===== src/rtl/dt_result_scan.sv =====
// Raster scan of the distance-transform result RAM, reducing the map to
// peak value, first peak location, peak count and nonzero area.
module dt_result_scan #(
    parameter int unsigned IMG_LOG2 = 7,
    parameter int unsigned DW       = 8
) (
    input  logic                    clk,
    input  logic                    reset,
    input  logic                    start,
    output logic                    res_rd,
    output logic [2*IMG_LOG2-1:0]   res_addr,
    input  logic [DW-1:0]           res_di,
    output logic                    busy,
    output logic                    done,
    output logic [DW-1:0]           max_val,
    output logic [2*IMG_LOG2-1:0]   max_addr,
    output logic [2*IMG_LOG2:0]     max_cnt,
    output logic [2*IMG_LOG2:0]     area
);

    localparam int unsigned AW        = 2 * IMG_LOG2;
    localparam int unsigned CW        = AW + 1;
    localparam int unsigned LAST_ADDR = (1 << AW) - 1;

    typedef enum logic [1:0] {
        ST_IDLE   = 2'd0,
        ST_SCAN   = 2'd1,
        ST_DRAIN  = 2'd2,
        ST_FINISH = 2'd3
    } state_t;

    state_t          r_state;
    state_t          w_state_nxt;

    // Outstanding-read tag: the address whose data arrives next cycle.
    logic            r_pend;
    logic [AW-1:0]   r_pend_addr;

    logic            w_rd_nxt;
    logic [AW-1:0]   w_addr_nxt;
    logic            w_busy_nxt;
    logic            w_done_nxt;
    logic [DW-1:0]   w_max_val_nxt;
    logic [AW-1:0]   w_max_addr_nxt;
    logic [CW-1:0]   w_max_cnt_nxt;
    logic [CW-1:0]   w_area_nxt;
    logic            w_pend_nxt;
    logic [AW-1:0]   w_pend_addr_nxt;

    always_ff @(posedge clk or negedge reset) begin
        if (!reset) begin
            r_state     <= ST_IDLE;
            r_pend      <= 1'b0;
            r_pend_addr <= '0;
            res_rd      <= 1'b0;
            res_addr    <= '0;
            busy        <= 1'b0;
            done        <= 1'b0;
            max_val     <= '0;
            max_addr    <= '0;
            max_cnt     <= '0;
            area        <= '0;
        end else begin
            r_state     <= w_state_nxt;
            r_pend      <= w_pend_nxt;
            r_pend_addr <= w_pend_addr_nxt;
            res_rd      <= w_rd_nxt;
            res_addr    <= w_addr_nxt;
            busy        <= w_busy_nxt;
            done        <= w_done_nxt;
            max_val     <= w_max_val_nxt;
            max_addr    <= w_max_addr_nxt;
            max_cnt     <= w_max_cnt_nxt;
            area        <= w_area_nxt;
        end
    end

    always_comb begin
        w_state_nxt     = r_state;
        w_rd_nxt        = res_rd;
        w_addr_nxt      = res_addr;
        w_busy_nxt      = busy;
        w_done_nxt      = done;
        w_max_val_nxt   = max_val;
        w_max_addr_nxt  = max_addr;
        w_max_cnt_nxt   = max_cnt;
        w_area_nxt      = area;
        w_pend_nxt      = res_rd;
        w_pend_addr_nxt = res_addr;

        // Accumulate the pixel returned for the request issued last cycle.
        if (r_pend) begin
            if (r_pend_addr == '0) begin
                w_max_val_nxt  = res_di;
                w_max_addr_nxt = '0;
                w_max_cnt_nxt  = CW'(1);
                w_area_nxt     = CW'(res_di != '0);
            end else begin
                if (res_di > max_val) begin
                    w_max_val_nxt  = res_di;
                    w_max_addr_nxt = r_pend_addr;
                    w_max_cnt_nxt  = CW'(1);
                end else if (res_di == max_val) begin
                    w_max_cnt_nxt  = max_cnt + CW'(1);
                end
                if (res_di != '0) begin
                    w_area_nxt = area + CW'(1);
                end
            end
        end

        case (r_state)
            ST_IDLE, ST_FINISH: begin
                if (start) begin
                    w_state_nxt    = ST_SCAN;
                    w_rd_nxt       = 1'b1;
                    w_addr_nxt     = '0;
                    w_busy_nxt     = 1'b1;
                    w_done_nxt     = 1'b0;
                    w_max_val_nxt  = '0;
                    w_max_addr_nxt = '0;
                    w_max_cnt_nxt  = '0;
                    w_area_nxt     = '0;
                end
            end
            ST_SCAN: begin
                if (res_addr == AW'(LAST_ADDR)) begin
                    w_state_nxt = ST_DRAIN;
                    w_rd_nxt    = 1'b0;
                end else begin
                    w_addr_nxt  = res_addr + AW'(1);
                end
            end
            ST_DRAIN: begin
                w_state_nxt = ST_FINISH;
                w_busy_nxt  = 1'b0;
                w_done_nxt  = 1'b1;
            end
            default: begin
                w_state_nxt = ST_IDLE;
            end
        endcase
    end

endmodule


===== config.mk =====
export PLATFORM = ihp-sg13g2
export DESIGN_NAME = dt_result_scan
export DESIGN_NICKNAME = d
export VERILOG_FILES = /design/src/rtl/dt_result_scan.sv
export SDC_FILE = /design/constraint.sdc
export NUM_CORES = 1
export LEC_CHECK = 0
export BUFFER_PORTS_ARGS = -buffer_cell sg13g2_buf_2
export CORE_UTILIZATION = 40
export CTS_CLUSTER_SIZE = 8
export DETAILED_ROUTE_END_ITERATION = 10
export RECOVER_POWER = 50
export SYNTH_ARGS = -nofsm -noshare
export SYNTH_HDL_FRONTEND = slang
export SYNTH_SLANG_ARGS = --single-unit

===== constraint.sdc =====
create_clock -name clk -period 2.1 [get_ports clk]
set_clock_uncertainty 0.2 [all_clocks]
set_input_delay 0.105 -clock clk [delete_from_list [all_inputs] [get_ports clk]]
set_output_delay 0.105 -clock clk [all_outputs]
set_load 0.005 [all_outputs]

==> results of run 1 <==
[metrics by stage]
stage	total power, mW	util (%)
2_1_floorplan	3.47	-
3_3_place_gp	3.84	45.9
3_5_place_dp	3.86	45.9
4_1_cts	4.89	49.3
5_1_grt	5.08	48.7
6_report	4.80	48.7
[state kept, by name, summed over array words and instances (netlist names)]
register     flops
res_addr        14
r_pend           1
max_addr        14
r_state          2
max_cnt         15
res_rd           1
r_pend_addr     14
done             1
busy             1
area            15
max_val          8
[Yosys cell counts]
cell             count  share of area, %
sg13g2_a21o_1        4              0.69
sg13g2_a21oi_1       7              0.86
sg13g2_a21oi_2       1              0.20
sg13g2_a221oi_1      5              0.98
sg13g2_a22oi_1       5              0.73
sg13g2_and2_1       12               1.5
sg13g2_and3_1        6               1.0
sg13g2_and4_1        3              0.59
sg13g2_buf_1        10              0.98
sg13g2_buf_2         4              0.49
sg13g2_buf_4         4              0.78
sg13g2_buf_8         1              0.32
sg13g2_dfrbpq_1     86                57
sg13g2_inv_1        36               2.6
sg13g2_mux2_1        7               1.7
sg13g2_nand2_1      25               2.5
sg13g2_nand2b_1      5              0.61
sg13g2_nand3_1      10               1.2
sg13g2_nand3b_1      1              0.17
sg13g2_nand4_1      26               3.8
sg13g2_nor2_1       57               5.6
sg13g2_nor2_2        1              0.15
sg13g2_nor2b_1       3              0.37
sg13g2_nor3_1       13               1.6
sg13g2_nor4_1       10               1.5
sg13g2_nor4_2        1              0.29
sg13g2_o21ai_1      35               4.3
sg13g2_or2_1         1              0.12
sg13g2_or3_1         1              0.17
sg13g2_xnor2_1      22               4.3
sg13g2_xor2_1       15               2.9
[timing repair]
item,in CTS,in global routing
endpoints found under the hold margin,28,0
hold buffers,10,0
gates resized for setup,0,0
setup buffers,0,0
[kinds of logic (layout without fill, tap and decap cells)]
group	Yosys count	count (layout)	share of synthesized area, %
and+or+nand+nor	175	175	21.1
DFF	86	86	56.9
AOI/OAI and AO/OA	57	57	7.74
buffers and inverters	55	191	5.22
xor gates and xnor gates	37	37	7.26
muxes	7	7	1.72
[critical path, delay by kind of cell (launching register included)]
kind                   cells  cell delay (ns)
and+or+nand+nor            2             0.30
AOI/OAI and AO/OA          3             0.60
DFF                        1             0.20
buffers and inverters      3             0.38
[power by group through the flow]
| stage | sequential (mW) | clock [mW] | combinational [mW] |
|---|---|---|---|
| 3_5_place_dp | 2.83 | 0 | 1.03 |
| 2_1_floorplan | 2.80 | 0 | 0.670 |
| 6_report | 2.80 | 1.00 | 0.999 |
| 3_3_place_gp | 2.83 | 0 | 1.02 |
| 5_1_grt | 2.84 | 1.10 | 1.13 |
| 4_1_cts | 2.81 | 1.03 | 1.05 |
[cell type report]
cell class	instances	area, um^2	area share [%]
inverters	36	196	2.25
multi-input cells	276	2800	32.1
repair buffers	128	1070	12.3
flip-flops and latches	86	4210	48.3
clock inverters	10	54.4	0.624
clock buffers	17	392	4.49
[how the worst max path moves through the flow]
stage	startpoint	to	slack (ns)
2_1_floorplan	res_addr[1]	res_addr[2]	0.53
3_3_place_gp	max_val[7]	max_addr[3]	0.41
3_5_place_dp	max_val[4]	max_addr[6]	0.31
4_1_cts	max_val[4]	max_addr[1]	0.29
5_1_grt	max_val[2]	max_addr[2]	0.09
6_report	max_val[4]	max_addr[1]	0.29
[metal layers]
metal | GRT usage, % | part of all wire [%]
Metal4 | 0 | 1.2
Metal2 | 15.8 | 53
Metal5 | 0 | 0
Metal3 | 10.6 | 46
==> Implementation_results.wiki, run 1 <==
{| class="wikitable"
! Metric !! Value
|-
| Mapped cell area || ~7400 um^2
|-
| Clock root buffer master || sg13g2_buf_4
|-
| Start of the worst register-to-register path || max_val[4]
|-
| Metal2 wire length || around 7000 um
|-
| Tap cells || 0
|-
| Starting Density || between 40% and 50%
|-
| Startpoint type of the worst setup path || flip-flop
|-
| Cell Area, Placed || slightly above 8000 um^2
|-
| Result of the run || finished, violations left
|-
| Overall die area || slightly below 30000 um^2
|-
| Initial antenna violation count || 0
|-
| Yosys warning count || 1
|-
| Hold path endpoint || r_pend
|-
| Metal4 wire length || roughly 160 um
|-
| Synth cell types || 31
|-
| Register-to-Register Setup Slack || just under 0.3 ns
|-
| DR WL/cell || 24.1 um
|-
| Post-Synthesis Mean Instance Area || roughly 18 um^2
|-
| Max-slew violation count || 0
|-
| Number of rows created at floorplan || 35
|-
| Comb power frac || 20.8%
|-
| Failing checks || fanout limit
|-
| Number of hold-slack violations in the final timing report || 0
|-
| Io pins || 80
|-
| Worst R2R Path Depth || 8
|-
| Synth Register Bits || 86
|-
| P_leak || just over 600 nW
|-
| Power share of the clock group || roughly a fifth
|-
| Source-to-sink clock delay at the later pin of the worst-skew pair || roughly 0.33 ns
|-
| Finished layout cell area || ~8700 um^2
|-
| Detailed-route via count || 3229
|-
| Total half-perimeter wirelength after legalization and detailed placement || around 11000 um
|-
| Buffer levels on the longest clock path || 2
|-
| Number of placed instances, taps included || ~520
|-
| Final setup TNS || 0 ns
|-
| Mapped Cells || roughly 420
|-
| Floorplan die width || about 170 um
|-
| Post-synth net total || around 430
|-
| Class of the tightest hold or removal check || flip-flop to flip-flop
|-
| Number of buffers created by CTS || 17
|-
| Transition time of the tightest slew-check pin || approximately 0.34 ns
|-
| Switching pwr || about 1.1 mW
|-
| Synthesis-to-layout area growth || 17.9%
|-
| Remaining routing DRC violations || 0
|-
| Number of DRC markers after the initial detailed-route iteration || 165
|-
| First-pass GRT wire length || around 22000 um
|-
| Post-layout worst setup margin || slightly below 0.3 ns
|-
| Crit path max-delay cell type || sg13g2_a221oi_1
|-
| Arrival @ worst endpoint || 1.81 ns
|-
| Pins over their fanout limit || 1
|-
| Ratio of total power to cell area || roughly 550 nW/um^2
|-
| Worst supply voltage drop on vdd || about 0.012 V
|-
| Kind of critical path || flip-flop to flip-flop
|-
| Leading cell types in the layout, fill and taps excluded || sg13g2_buf_1 (90), sg13g2_dfrbpq_1 (86), sg13g2_nor2_1 (58)
|-
| Port buffer count || 79
|-
| Fraction of layout instances using a drive strength above 1 || 8.50%
|-
| Number of endpoints failing setup at the final stage || 0
|-
| Via count of the first global-routing pass || 3353
|-
| Power Internal || ~3.7 mW
|-
| Switching portion of total power || about a quarter
|-
| Relative contribution of sequential cells to total power || around three fifths
|-
| Worst-path clk slew || ~0.030 ns
|-
| Number of routed nets with antenna violations || 0
|-
| Total routed wirelength || around 13000 um
|-
| Post-route non-filler standard cell count || ~550
|-
| Capturing element type of the critical path || flip-flop
|-
| Tot GR Track Use || roughly 6.5%
|-
| Max-cap violations || 0
|-
| Min Clock Period, post-route || ~1.8 ns
|-
| Maximum level of the CTS H-tree || 4
|-
| CP max FO || 8
|-
| CTS tree || done
|-
| Number of cells traversed by the worst hold path || 0
|-
| RSZ-0062 raised after global routing || false
|-
| Largest stage delay on the critical path || 0.25 ns
|-
| Minimum setup slack after placement || approximately 0.31 ns
|-
| Maximum clock rate || around 0.55 GHz
|-
| Critical R2R Capture || max_addr[1]
|-
| Overflow left after global routing || 0
|-
| Drt first pass iters || 4
|-
| Via density per instance || 5.84
|-
| Most common cell after layout, fill and taps aside || sg13g2_buf_1
|-
| Pin count of the biggest net entering global routing || 17
|-
| Count of clock tree sinks || 86
|-
| Height of the die || 171 um
|-
| Number of diodes || 0
|-
| Amount of wire on Metal3 after detailed routing || a little over 6000 um
|-
| Startpoint of the worst hold path || res_rd
|-
| Series of cell instances along the critical path || inv_1 > a221oi_1 > nand4_1 > and2_1 > buf_1 > a21o_1 > buf_1 > o21ai_1
|-
| Max-slew headroom || between 80% and 90%
|-
| Final Cycle Share || 86.1%
|-
| Sequential-to-total area share from yosys stat || a little under three fifths
|-
| Final Net Count || approximately 560
|-
| Most repeated library cell on the critical path || sg13g2_buf_1
|-
| Req. time, crit path || ~2.1 ns
|-
| Routability congestion estimate || just over 0.5
|-
| Filler cells || between 1000 and 1500
|-
| WHS || between 0.03 and 0.04 ns
|-
| Placeable Area || around 18000 um^2
|}
(Power assumes the default switching activity.)
==> inputs of run 2 (changes only) <==
Settings changed: REMOVE_ABC_BUFFERS set to 1.
==> run 2 against run 1 <==
Register-to-register slack got worse by 0.02 ns. Critical path type unchanged. Combinational power barely moved. Sequential share of layout area up 0.16 points. Critical endpoint is now max_addr[2]. Non-clock buffer count shrank 2. Global-route usage up 0.18 points. The run still ends with fanout limit unresolved. Largest cell class unchanged.
==> Implementation_results.wiki, run 2 (synthesis results as in run 1) <==
{| class="wikitable"
! Metric !! Value
|-
| Result of the run || finished, violations left
|-
| Failing checks || fanout limit
|-
| Metal2 Track Usage GR || 17.2% (+1.4 points)
|-
| Post-route non-filler standard cell count || 551 (-0.36%)
|-
| Power Internal || 3.67 mW (+0.30%)
|-
| Registers with the highest flip-flop counts || area: 15 flops, max_cnt: 15 flops
|-
| Number of diodes || 0 (unchanged)
|-
| Switching pwr || 1.17 mW (+2.5%)
|-
| Comb power frac || 21.1% (+0.3 points)
|-
| Metal4 wire length || 253 um (+56%)
|-
| Transition time of the tightest slew-check pin || 0.405 ns (+0.0627 ns)
|-
| Minimum setup slack after placement || 0.297 ns (-0.0175 ns)
|-
| P_leak || 615 nW (about the same)
|-
| Crit path max-delay cell type || sg13g2_and4_1
|-
| Largest stage delay on the critical path || 0.29 ns (+0.04 ns)
|-
| Detailed-route via count || 3266 (+1.1%)
|-
| Metal2 wire length || 7310 um (+4.1%)
|-
| Placeable Area || 17900 um^2 (unchanged)
|-
| First-pass GRT wire length || 21900 um (+1.0%)
|-
| Final Net Count || 554 (-0.36%)
|-
| Final Cycle Share || 86.9% (+0.88 points)
|-
| Tap cells || 0 (unchanged)
|-
| Max-slew violation count || 0 (unchanged)
|-
| Post-layout worst setup margin || 0.274 ns (-0.0185 ns)
|-
| Number of gates given a new drive strength after cts || 0 (unchanged)
|-
| Io pins || 80 (unchanged)
|-
| Number of endpoints failing setup at the final stage || 0 (unchanged)
|-
| Leading cell types in the layout, fill and taps excluded || sg13g2_buf_1 (104), sg13g2_dfrbpq_1 (86), sg13g2_nor2_1 (58)
|-
| Fraction of layout instances using a drive strength above 1 || 5.63% (-2.9 points)
|-
| Final setup TNS || 0 ns (unchanged)
|-
| Startpoint type of the worst setup path || flip-flop
|-
| Overflow left after global routing || 0 (unchanged)
|-
| Overall die area || 29200 um^2 (unchanged)
|-
| Floorplan die width || 171 um (unchanged)
|-
| Max-slew headroom || 83.9% (-2.5 points)
|-
| Capturing element type of the critical path || flip-flop
|-
| Clock root buffer master || sg13g2_buf_4
|-
| Number of placed instances, taps included || 514 (-0.39%)
|-
| CP max FO || 8 (unchanged)
|-
| CTS tree || done
|-
| Arrival @ worst endpoint || 1.84 ns (+0.03 ns)
|-
| Number of DRC markers after the initial detailed-route iteration || 211 (+28%)
|-
| Pins over their fanout limit || 1 (unchanged)
|-
| Series of cell instances along the critical path || nor4_1 > and4_1 > nand2_1 > nand2_1 > a21o_1 > buf_1 > o21ai_1
|-
| Maximum clock rate || 0.548 GHz (-1.0%)
|-
| Via density per instance || 5.93 (+1.5%)
|-
| Total half-perimeter wirelength after legalization and detailed placement || 10600 um (+0.67%)
|-
| Total routed wirelength || 13600 um (+1.7%)
|-
| Height of the die || 171 um (unchanged)
|-
| Buffer levels on the longest clock path || 2 (unchanged)
|-
| GR Layer Usage Metal4 || 0% (unchanged)
|-
| Crit path buf inv count || 1 (-2)
|-
| Source-to-sink clock delay at the later pin of the worst-skew pair || 0.34 ns (about the same)
|-
| Via count of the first global-routing pass || 3350 (-0.089%)
|-
| Number of rows created at floorplan || 35 (unchanged)
|-
| Relative contribution of sequential cells to total power || 58.0% (-0.4 points)
|-
| Switching portion of total power || 24.3% (+0.39 points)
|-
| Amount of wire on Metal3 after detailed routing || 6000 um (-2.4%)
|-
| Min Clock Period, post-route || 1.83 ns (+0.0185 ns)
|-
| Kind of cell adding the most delay to the critical path || simple AND/OR/NAND/NOR gates
|-
| Number of routed nets with antenna violations || 0 (unchanged)
|-
| RSZ-0062 raised after global routing || false
|-
| Worst supply voltage drop on vdd || 0.00502 V (-58%)
|-
| Class of the tightest hold or removal check || flip-flop to flip-flop
|-
| Busiest layer in global routing || Metal2
|-
| Routability congestion estimate || 0.489 (-3.4%)
|-
| Initial antenna violation count || 0 (unchanged)
|-
| Most common cell after layout, fill and taps aside || sg13g2_buf_1
|-
| Drt first pass iters || 4 (unchanged)
|-
| Port buffer count || 79 (unchanged)
|-
| Total power after layout || 4.84 mW (+0.81%)
|-
| Ratio of total power to cell area || 557 nW/um^2 (+1.1%)
|-
| Number of hold-slack violations in the final timing report || 0 (unchanged)
|-
| Pin count of the biggest net entering global routing || 17 (unchanged)
|-
| Maximum level of the CTS H-tree || 4 (unchanged)
|-
| Tot GR Track Use || 6.63% (+0.18 points)
|-
| Remaining routing DRC violations || 0 (unchanged)
|-
| Kind of critical path || flip-flop to flip-flop
|-
| Worst-path clk slew || 0.04 ns (about the same)
|-
| Metal3 global-route usage || 10.1% (-0.45 points)
|-
| Number of buffers created by CTS || 17 (unchanged)
|-
| Most repeated library cell on the critical path || sg13g2_nand2_1
|-
| Count of clock tree sinks || 86 (unchanged)
|-
| Req. time, crit path || 2.11 ns (about the same)
|-
| Starting Density || 41.3% (unchanged)
|-
| Max-cap violations || 0 (unchanged)
|-
| Layout Utilization || 48.6% (-0.16 points)
|-
| DR WL/cell || 24.6 um (+2.1%)
|-
| Power share of the clock group || 20.9% (about the same)
|-
| Synthesis-to-layout area growth || 17.5%
|}
-- run 2: cell type report --
cell class	instances	area, um^2
inverter	36	196
multi-input combinational	276	2800
clock buffer	17	392
sequential	86	4210
fill	1060	9210
clock inverter	10	54.4
timing repair buffer	126	1040
-- run 2: metal layers --
layer	vias to the layer above	part of all wire, %
Metal1	1750	-
Metal2	1461	54
Metal3	55	44
Metal4	0	1.9
Metal5	-	0
-- run 2: through the flow --
stage / cell area, um^2 / hold WS (ns)
floorplan: 7210 / 0.00201
global route: 8690 / 0.0457
detailed placement: 8210 / 0.0198
CTS: 8820 / 0.0333
global placement: 8210 / 0.0259
finish: 8690 / 0.0233
-- run 2: final timing paths --
kind,startpoint,end,slack (ns),depth (start not counted)
max in group asynchronous,reset,area[13],0.91,4
min in group asynchronous,reset,res_addr[0],0.26,2
worst min-delay path,res_rd,r_pend,0.02,0
worst max-delay path,r_pend_addr[7],max_addr[2],0.27,7
worst min register to register,res_rd,r_pend,0.02,0
worst max register to register,r_pend_addr[7],max_addr[2],0.27,7
-- run 2: worst reg2reg max path, stage by stage, from the launching register on --
cell	delay, ns
sg13g2_dfrbpq_1	0.18
sg13g2_nor4_1	0.24
sg13g2_and4_1	0.29
sg13g2_nand2_1	0.11
sg13g2_nand2_1	0.16
sg13g2_a21o_1	0.21
sg13g2_buf_1	0.21
sg13g2_o21ai_1	0.10
-- run 2: timing repair --
action,in CTS,in global routing
endpoints found under the hold margin,18,0
endpoints found under the setup margin,0,0
hold buffers,10,0
setup buffers,0,0
-- run 2: power groups by stage --
stage / clock network [mW] / registers (mW) / logic [mW]
after CTS: 1.04 / 2.82 / 1.08
final: 1.01 / 2.81 / 1.02
after detailed placement: 0 / 2.84 / 1.06
after global routing: 1.11 / 2.84 / 1.15
after global placement: 0 / 2.83 / 1.04
after floorplan: 0 / 2.80 / 0.584
